--- config.mk ---
export PLATFORM = asap7
export DESIGN_NAME = ex_stage
export DESIGN_NICKNAME = d
export VERILOG_FILES = /design/src/rtl/ex_stage.sv
export SDC_FILE = /design/constraint.sdc
export NUM_CORES = 1
export LEC_CHECK = 0
export BUFFER_PORTS_ARGS = -buffer_cell BUFx2_ASAP7_75t_R
export CORE_UTILIZATION = 40
export CORNER = BC
export DETAILED_ROUTE_END_ITERATION = 6
export PLACE_DENSITY = 0.64
export SYNTH_ARGS = -nofsm -noshare
export SYNTH_HDL_FRONTEND = slang
export SYNTH_SLANG_ARGS = --single-unit
--- constraint.sdc ---
# times in ps, capacitances in fF
create_clock -name clk -period 570 [get_ports clk]
set_input_delay 85.5 -clock clk [delete_from_list [all_inputs] [get_ports clk]]
set_output_delay 85.5 -clock clk [all_outputs]
set_load 5 [all_outputs]
--- src/rtl/ex_stage.sv ---
// Two-stage execute pipeline: S1 holds operands for the core ALU, S2 holds the result for writeback.
// Valid/ready on both sides, with optional forwarding from the in-flight S1/S2 results.

module ex_alu (
    input  logic [3:0]  op,
    input  logic [31:0] a,
    input  logic [31:0] b,
    output logic [31:0] y
);

    // Combinational core ALU. Compares are unsigned and produce 0 or 1.
    always_comb begin
        y = 32'd0;
        case (op)
            4'd0:    y = a + b;
            4'd1:    y = a - b;
            4'd2:    y = a & b;
            4'd3:    y = a | b;
            4'd4:    y = a ^ b;
            4'd5:    y = {31'd0, (a < b)};
            4'd6:    y = {31'd0, (a > b)};
            default: y = 32'd0;
        endcase
    end

endmodule

module ex_stage #(
    parameter int FWD_EN = 1
) (
    input  logic        clk,
    input  logic        rst_n,

    input  logic        in_valid,
    output logic        in_ready,
    input  logic [3:0]  in_op,
    input  logic [4:0]  in_rs1,
    input  logic [4:0]  in_rs2,
    input  logic [31:0] in_rs1_val,
    input  logic [31:0] in_rs2_val,
    input  logic [31:0] in_imm,
    input  logic        in_use_imm,
    input  logic [4:0]  in_rd,

    output logic        out_valid,
    input  logic        out_ready,
    output logic [4:0]  out_rd,
    output logic [31:0] out_result,
    output logic        out_illegal
);

    logic        s1_valid;
    logic [3:0]  s1_op;
    logic [31:0] s1_num1;
    logic [31:0] s1_num2;
    logic [4:0]  s1_rd;
    logic        s1_illegal;

    logic        s2_valid;
    logic [31:0] s2_result;
    logic [4:0]  s2_rd;
    logic        s2_illegal;

    logic        s2_adv;
    logic        accept;
    logic [31:0] alu_y;
    logic [31:0] s1_result;

    logic        fwd_on;
    logic        rs1_hit_s1;
    logic        rs1_hit_s2;
    logic        rs2_hit_s1;
    logic        rs2_hit_s2;
    logic [31:0] rs1_fwd;
    logic [31:0] rs2_fwd;
    logic [31:0] num1_next;
    logic [31:0] num2_next;

    assign s2_adv   = !s2_valid || out_ready;
    assign in_ready = !s1_valid || s2_adv;
    assign accept   = in_valid && in_ready;

    ex_alu u_alu (
        .op (s1_op),
        .a  (s1_num1),
        .b  (s1_num2),
        .y  (alu_y)
    );

    // Illegal ops yield zero both at writeback and when forwarded to a consumer.
    assign s1_result = s1_illegal ? 32'd0 : alu_y;

    assign fwd_on     = (FWD_EN != 0);
    assign rs1_hit_s1 = fwd_on && s1_valid && (s1_rd != 5'd0) && (s1_rd == in_rs1);
    assign rs1_hit_s2 = fwd_on && s2_valid && (s2_rd != 5'd0) && (s2_rd == in_rs1);
    assign rs2_hit_s1 = fwd_on && s1_valid && (s1_rd != 5'd0) && (s1_rd == in_rs2);
    assign rs2_hit_s2 = fwd_on && s2_valid && (s2_rd != 5'd0) && (s2_rd == in_rs2);

    // The youngest producer (S1) wins over the older one in S2.
    always_comb begin
        rs1_fwd = in_rs1_val;
        if (rs1_hit_s1) begin
            rs1_fwd = s1_result;
        end else if (rs1_hit_s2) begin
            rs1_fwd = s2_result;
        end

        rs2_fwd = in_rs2_val;
        if (rs2_hit_s1) begin
            rs2_fwd = s1_result;
        end else if (rs2_hit_s2) begin
            rs2_fwd = s2_result;
        end
    end

    assign num1_next = rs1_fwd;
    assign num2_next = in_use_imm ? in_imm : rs2_fwd;

    always_ff @(posedge clk) begin
        if (!rst_n) begin
            s1_valid   <= 1'b0;
            s1_op      <= 4'd0;
            s1_num1    <= 32'd0;
            s1_num2    <= 32'd0;
            s1_rd      <= 5'd0;
            s1_illegal <= 1'b0;
        end else if (accept) begin
            s1_valid   <= 1'b1;
            s1_op      <= in_op;
            s1_num1    <= num1_next;
            s1_num2    <= num2_next;
            s1_rd      <= in_rd;
            s1_illegal <= (in_op > 4'd6);
        end else if (s1_valid && s2_adv) begin
            s1_valid   <= 1'b0;
        end
    end

    // S2 only changes when it is empty or its result is being taken this cycle.
    always_ff @(posedge clk) begin
        if (!rst_n) begin
            s2_valid   <= 1'b0;
            s2_result  <= 32'd0;
            s2_rd      <= 5'd0;
            s2_illegal <= 1'b0;
        end else if (s2_adv) begin
            s2_valid <= s1_valid;
            if (s1_valid) begin
                s2_result  <= s1_result;
                s2_rd      <= s1_rd;
                s2_illegal <= s1_illegal;
            end
        end
    end

    assign out_valid   = s2_valid;
    assign out_rd      = s2_rd;
    assign out_result  = s2_result;
    assign out_illegal = s2_illegal;

endmodule

## Word-level counts from Yosys, hierarchy flattened

Cells that the tools add are included.

| storage, ports and cells | value |
|---|---|
| flip-flop bits (word level) | 114 |
| input bits | 120 |

| operators by class | value |
|---|---|
| add/subtract/negate cells | 2 |
| order comparisons | 3 |
| equal/unequal tests | 10 |
| mux-type cells | 9 |
| bitwise gates (word level) | 3 |
| reductions and logical operators | 17 |

Operators with widths:

| kind | count |
|---|---|
| $pmux W32 S7 | 1 |
| $mux W32 | 6 |
| $add A32 B32 Y32 | 1 |
| $and A32 B32 Y32 | 1 |
| $gt A32 B32 Y1 | 1 |
| $lt A32 B32 Y1 | 1 |
| $or A32 B32 Y32 | 1 |
| $sub A32 B32 Y32 | 1 |
| $xor A32 B32 Y32 | 1 |
| $eq A5 B5 Y1 | 4 |
| $eq A4 B3 Y1 const B | 3 |
| $reduce_bool A5 Y1 | 2 |
| $eq A4 B2 Y1 const B | 2 |
| $logic_and A1 B1 Y1 | 8 |
| $eq A4 B1 Y1 const B | 1 |
| $gt A4 B3 Y1 const B | 1 |
| $logic_not A4 Y1 | 1 |
| $logic_not A1 Y1 | 2 |
| $logic_or A1 B1 Y1 | 2 |
| $mux W1 | 2 |
| $reduce_and A2 Y1 | 1 |
| $reduce_bool A2 Y1 | 1 |

## Longest topological paths before layout

Gate-level depths: netlist (run 1).

| logic depth | value |
|---|---|
| depth after elaboration | 6 |
| mapped depth | 13 |

## Cells and area by module

From an unflattened synthesis (run 1), not the netlist that was laid out.

| unflattened totals | value |
|---|---|
| cells, all modules | 1785 |
| area, all modules | 216.469 µm² |

Modules (own cells, without submodules):

| module | times used | cells an instance | area an instance (µm²) |
|---|---|---|---|
| ex_stage | 1 | 932 | 128.712 |
| ex_alu | 1 | 853 | 87.757 |

## Least setup slack after synthesis (run 1)

No wires, ideal clock.

| path | value |
|---|---|
| kind | flip-flop to flip-flop |
| start | register s1_num1[1] |
| end | register s1_num2[28] |
| library setup time | 15.3 ps |
| arrival time | 322.4 ps |
| path slack | 232.3 ps |
| stages on the path, launching flop included | 14 |
| period minus slack after synthesis | 337.7 ps |
| cell sequence | DFFHQNx1 > BUFx4f > INVx1 > FAx1 > MAJx2 > MAJx2 > OA211x2 > OA221x2 > OA21x2 > OA221x2 > XNOR2x1 > OA221x2 > OAI22x1 > AO32x2 |

| between the ends | value |
|---|---|
| cells in the longest elaborated chain, start to end | 5 |
| elaborated cells on any way between the ends | 6 |
| classes of those cells | add/sub: 2; mux: 4 |

Ends and longest elaborated chain:

| element | line | RTL |
|---|---|---|
| from (decl) | 54 | `logic [31:0] s1_num1;` |
| from (signal assigned) | 130 | `s1_num1 <= num1_next;` |
| $sub A32 B32 Y32 or $add A32 B32 Y32 (tied branches) | 16, 15 |  |
| $pmux W32 S7 (*) | 14 | `case (op)` |
| $mux W32 (*) | 91 | `assign s1_result = s1_illegal ? 32'd0 : alu_y;` |
| $mux W32 (*) | 109 | `if (rs2_hit_s1) begin` |
| $mux W32 (*) | 117 | `assign num2_next = in_use_imm ? in_imm : rs2_fwd;` |
| to (signal assigned) | 131 | `s1_num2 <= num2_next;` |
| to (decl) | 55 | `logic [31:0] s1_num2;` |

Mark *: on every way between the ends. The rest lies on a longest branch, timed or not.
A chain may end at the register's enable or synchronous reset.

## Worst setup path in the final report (run 1)

Same ends and word-level chain as after synthesis.

==> impl_metrics.ini, run 1 <==
[outcome]
status = completed

[worst_setup_path]
cp_cell_sequence = INVx1 -> FAx1 -> MAJx2 -> MAJx2 -> OA211x2 -> OA221x2 -> OA21x2 -> OA221x2 -> XNOR2x1 -> OA221x2 -> OAI22x1 -> AO32x2
critPathSlowestCell = DFFHQNx1
cp_num_buf_inv = 1
arrival_ps = 418
critPathMaxFanout = 9
critPathKind = register to register
crit_family = compound AO/OA/AOI/OAI gates
crit-reg2reg-launch = s1_num1[1]$_SDFFE_PN0P_
cp_common_cell = OA221x2
cp.depth = 12
critPathCaptureType = register
cp_data_required_time_ps = 616
startpoint_type = register
worst_path_largest_cell_delay_ps = 61
reg2reg_depth = 12
crit_end = s1_num2[28]$_SDFFE_PN0P_
r2r-end = s1_num2[28]$_SDFFE_PN0P_
cp-startpoint = s1_num1[1]$_SDFFE_PN0P_
r2r_slack_ps = 198

[layout]
drive_gt1_share_pct = 47.1
layout.nets = 1797
diodes = 0
final_core_util_pct = 43.3
fin_cells = 1845
fillCellCount = 2328
syn_to_final_growth_pct = 7.17

[global_routing]
grt_use_total_pct = 11.7
top_usage_layer = M2
grt_pass1_wl_um = 8160
grt_overflow_total = 0
use_m2_pct = 28.8
grt_pass1_vias = 14000
grtUsagem4_pct = 4.14
grt_max_degree = 65
m3_usage_pct = 22.2

[placed_design]
place_hpwl_um = 4240
io_buffer_count = 159
routabilityCongestion = 0.648
dp.cells = 1814

[logic_synthesis]
yosysWarningCount = 1
synthesis.nets = 1744
synth_most_common_cell = OA211x2
ys_top_cells_by_area = DFFHQNx1, OA211x2, NAND2x1
yosys-top-cells-count = OA211x2, INVx1, NAND2x1
syn_avg_cell_area_um2 = 0.114
synth_ff_type = DFFHQNx1
synthDominantCellAreaShare_pct = 18.0
async_flop_share_pct = 0
ys_ff_latch = 114
netlist.top_cell.by_area = DFFHQNx1
synth.cell_area_um2 = 185
yosysSeqAreaShare_pct = 18.0
synthDistinctLibCells = 56
synthCells = 1622

[timing]
fmax_mhz = 2690
hold_viol = 0
setup_viol = 0
slew_headroom_pct = 34.0
rsz0062_at_grt = false
finalSetupTns_ps = 0
fin_skew_ps = 6.38
final_max_slew_viol_count = 0
hold_ws_ps = 46.4
fin_crit_ps = 372
worst_slew_pin_slew_ps = 211
final.period_utilization_pct = 65.3

[detailed_routing]
vias = 16400
drt_iter0_drc = 493
wirelength_um = 5550
wl_m4_um = 828
post_drt_wl_per_cell_um = 3.01
wl_m3_um = 2530
first_pass_iters = 5
m2Wirelength_um = 2090
viasPerCell = 8.89
drc = 0
ant_nets = 0

[cts]
clkTransAtPathRegs_ps = 9
cts_resized = 0
clock_latency_ps = 60
cts_root_buffer = BUFx8
post-cts-setup-buffers = 0
cts_hold_buf = 0
cts_sinks = 114
cts_max_level = 4
numCtsBuffers = 17
cts_tree = done
clockBufferDepth = 2

[die]
start_util_pct = 40.4
core_um2 = 457
die-area_um2 = 552
die_y_um = 23.5
rows = 79
die_x_um = 23.5
ios = 160

[power]
ir_worst_vdd_v = 0.00280
leakage_uw = 0.133
p_per_area_nw_per_um2 = 7160

[hold_path]
hold_class = input port to register

[run]
drv_cap = 0
power by group:
part	switching, µW	total [µW]	leakage (µW)	internal (µW)
Clock	149	488	0.00684	339
Sequential	44.4	376	0.0184	331
Combinational	286	555	0.108	269
per-stage QoR:
stage | power [µW] | setup WS, ps | instance area (µm²)
after detailed placement | 929 | 201 | 191
after global placement | 927 | 200 | 191
after CTS | 1410 | 201 | 198
after floorplan | 852 | 232 | 185
final | 1420 | 198 | 198
after global routing | 1450 | 193 | 198
placed cells by master, fill, tap and decap left out, drive strengths merged, types with 25 or more instances in the layout:
cell / instances
OA211: 156
INV: 153
AND2: 101
OA21: 106
NOR2: 40
XNOR2: 56
AND3: 46
AND4: 25
MAJ: 33
AO21: 130
NAND2: 140
BUF: 197
OR2: 73
DFFHQN: 114
AO221: 31
AO32: 29
OR3: 49
metal layers:
metal,share of wire (%),vias to the layer above
M5,1.9,2
M4,15,127
M3,46,1452
M1,-,5937
M2,38,8890
M6,0,0
M7,0,-
cells by family after synthesis:
family / after synthesis / synth area share [%]
AOI/OAI and AO/OA: 599 / 38.0
xor gates and xnor gates: 80 / 7.00
adders and majority gates: 35 / 2.56
buffers and inverters: 285 / 9.44
DFF: 114 / 18.0
and+or+nand+nor: 509 / 25.0
state kept, by name, indices dropped and copies added (netlist names):
name and flops:
out_illegal 1, out_rd 5, out_result 32, out_valid 1, s1_illegal 1, s1_num1 32
s1_num2 32, s1_op 4, s1_rd 5, s1_valid 1
area by class of cell:
type                    instances  area, µm²  share of cell area (%)
clock buffers                  30       7.04                    3.55
inverters                     152       6.66                    3.36
well taps                     158       4.61                    2.33
clock inverters                 1     0.0729                  0.0368
flip-flops and latches        114       33.2                    16.8
multi-input cells            1223        134                    67.7
repair buffers                167       12.3                    6.20
worst min-delay path by stage:
| stage | start | to | cells past startpoint |
|---|---|---|---|
| after floorplan | out_result[28]$_SDFFE_PN0P_ | out_result[28]$_SDFFE_PN0P_ | 2 |
| after global placement | out_illegal$_SDFFE_PN0P_ | out_illegal$_SDFFE_PN0P_ | 2 |
| after detailed placement | out_illegal$_SDFFE_PN0P_ | out_illegal$_SDFFE_PN0P_ | 2 |
| after CTS | in_rd[0] | s1_rd[0]$_SDFFE_PN0P_ | 2 |
| after global routing | in_rd[0] | s1_rd[0]$_SDFFE_PN0P_ | 2 |
| final | in_rd[0] | s1_rd[0]$_SDFFE_PN0P_ | 2 |
Power figures use the tool's default switching activity.
==> run 2, diff against run 1 <==
- ABC_AREA: default -> 1
- clock period: 570 -> 371 ps (I/O delays scaled with it)
==> run 2 against run 1 <==
Sequential power is 50% higher; global-route usage shrank 0.27 points; register-to-register slack worse by 140 ps; synthesized cell count grew 18%; total power is 67% higher; maximum frequency increased by 18%; combinational power is 65% higher; sequential share of layout area is 2.0 points lower; via count increased by 3.4%; first-iteration DRC count shrank 52%; clock power grew 84%; largest cell class unchanged.
==> impl_metrics.ini, run 2 <==
[power]
p_int_uw = 1510
p_switching_uw = 868
ir_worst_vdd_v = 0.00445
p_per_area_nw_per_um2 = 10600
p_sw_share_pct = 36.5
share_seq_of_total_power_pct = 23.7
power_frac_clock_pct = 37.8
power_frac_comb_pct = 38.5
leakage_uw = 0.143

[logic_synthesis]
synth.cell_area_um2 = 207
yosys-top-cells-count = AOI21x1, INVx1, NOR2x1
synthCells = 1909
synthDominantCellAreaShare_pct = 16.1
yosysSeqAreaShare_pct = 16.1
synth_most_common_cell = AOI21x1
synth_ff_type = DFFHQNx1
synthesis.nets = 2031
ys_top_cells_by_area = DFFHQNx1, AOI21x1, OAI21x1
ys_ff_latch = 114
syn_avg_cell_area_um2 = 0.108
synthDistinctLibCells = 47
yosysWarningCount = 1
netlist.top_cell.by_area = DFFHQNx1
async_flop_share_pct = 0

[placed_design]
dp.cells = 2156
place_hpwl_um = 4740
routabilityCongestion = 0.635
io_buffer_count = 159
place_area_um2 = 216

[cts]
cts_tree = done
cts_root_buffer = BUFx8
numCtsBuffers = 17
post-cts-setup-buffers = 0
clockBufferDepth = 2
clkTransAtPathRegs_ps = 10
clock_latency_ps = 63
cts_max_level = 4
cts_hold_buf = 0
cts_resized = 0
cts_sinks = 114

[die]
rows = 83
core_um2 = 508
start_util_pct = 40.7
die_y_um = 24.7
ios = 160
die_x_um = 24.7
die-area_um2 = 612

[worst_setup_path]
critPathCaptureType = register
critPathMaxFanout = 5
critPathKind = register to register
arrival_ps = 360
cp_data_required_time_ps = 415
reg2reg_depth = 14
startpoint_type = register

[global_routing]
grt_pass1_wl_um = 8740
grt_overflow_total = 0
grt_use_total_pct = 11.4
grt_pass1_vias = 15600
grt_max_degree = 72

[layout]
layout.nets = 2131
postLayoutCellArea_um2 = 225
drive_gt1_share_pct = 29.9
fin_cells = 2188
syn_to_final_growth_pct = 8.46
final_common_cell = AOI21x1
final_cell_mix = AOI21x1, INVx1, NOR2x1
diodes = 0

[hold_path]
holdPathStages = 2
hold_class = input port to register

[timing]
fin_crit_ps = 316
final.period_utilization_pct = 85.1
worst_slew_pin_slew_ps = 173
final_max_slew_viol_count = 0
setup_viol = 0
rsz0062_at_grt = false
slew_headroom_pct = 46.0
finalSetupTns_ps = 0
fmax_mhz = 3170
fin_skew_ps = 7.69
hold_viol = 0

[detailed_routing]
drt_iter0_drc = 239
top_layer = M5
vias = 17000
viasPerCell = 7.75
wl_m4_um = 724
ant_nets = 0
wl_m3_um = 2720
post_drt_wl_per_cell_um = 2.65
m2Wirelength_um = 2200
first_pass_iters = 5
wirelength_um = 5800
drc = 0

[run]
drv_cap = 0

[outcome]
status = completed
==> run 2: logic make-up after synthesis <==
logic type / synth area share, %
AO/OA/AOI/OAI: 42.8
AND/OR/NAND/NOR: 23.2
buffers and inverters: 10.7
flip-flops: 16.1
XOR/XNOR: 6.83
adder cells (fa/ha/maj): 0.387
==> run 2: final cells by class <==
class                   instances  area, µm²
flip-flops and latches        114       33.2
well taps                     166       4.84
multi-input cells            1429        152
fillers                      2618        284
clock buffers                  27       8.11
repair buffers                190       14.6
clock inverters                 5      0.467
inverters                     257       11.5
==> run 2: path summary, 6_finish.rpt <==
check / startpoint / endpoint / slack, ps
min: in_rd[1] / s1_rd[1]$_SDFFE_PN0P_ / 9
max: s1_num2[1]$_SDFFE_PN0P_ / s1_num2[10]$_SDFFE_PN0P_ / 55
min reg2reg: out_rd[4]$_SDFFE_PN0P_ / out_rd[4]$_SDFFE_PN0P_ / 48
max reg2reg: s1_num2[1]$_SDFFE_PN0P_ / s1_num2[10]$_SDFFE_PN0P_ / 55
==> run 2: worst max-delay path, stage by stage (launching register included) <==
cell	delay (ps)
DFFHQNx1	50
INVx1	29
FAx1	51
NOR2x2	23
NAND2x2	13
NAND2x2	10
NAND2x2	12
NAND2x2	11
AO21x1	20
XOR2x2	20
NOR2x1	8
OAI21x1	13
OAI21x1	14
NAND2x1	10
AOI21x1	10
==> run 2: power groups by stage <==
| stage | sequential [µW] | clock, µW | combinational (µW) |
|---|---|---|---|
| final | 563 | 897 | 915 |
| after global routing | 565 | 918 | 948 |
| after CTS | 563 | 902 | 908 |
| after detailed placement | 574 | 0 | 906 |
| after global placement | 573 | 0 | 902 |
| after floorplan | 553 | 0 | 799 |
==> run 2: through the flow <==
| step | hold WS, ps | setup slack [ps] | util [%] | power [µW] |
|---|---|---|---|---|
| after floorplan | 43.4 | 86.3 | - | 1350 |
| after global placement | 48.4 | 67.9 | 42.5 | 1470 |
| after detailed placement | 47.7 | 62.8 | 42.5 | 1480 |
| after CTS | 5.01 | 57.6 | 44.2 | 2370 |
| after global routing | 7.75 | 46.6 | 44.2 | 2430 |
| final | 9.39 | 55.2 | 44.2 | 2380 |
==> run 2: per-layer routing <==
| layer | global-route usage, % | up-vias |
|---|---|---|
| M1 | - | 6492 |
| M2 | 26.9 | 9139 |
| M3 | 22.5 | 1187 |
| M4 | 3.90 | 144 |
| M5 | 2.26 | 0 |
| M6 | 0 | 0 |
| M7 | 0 | - |
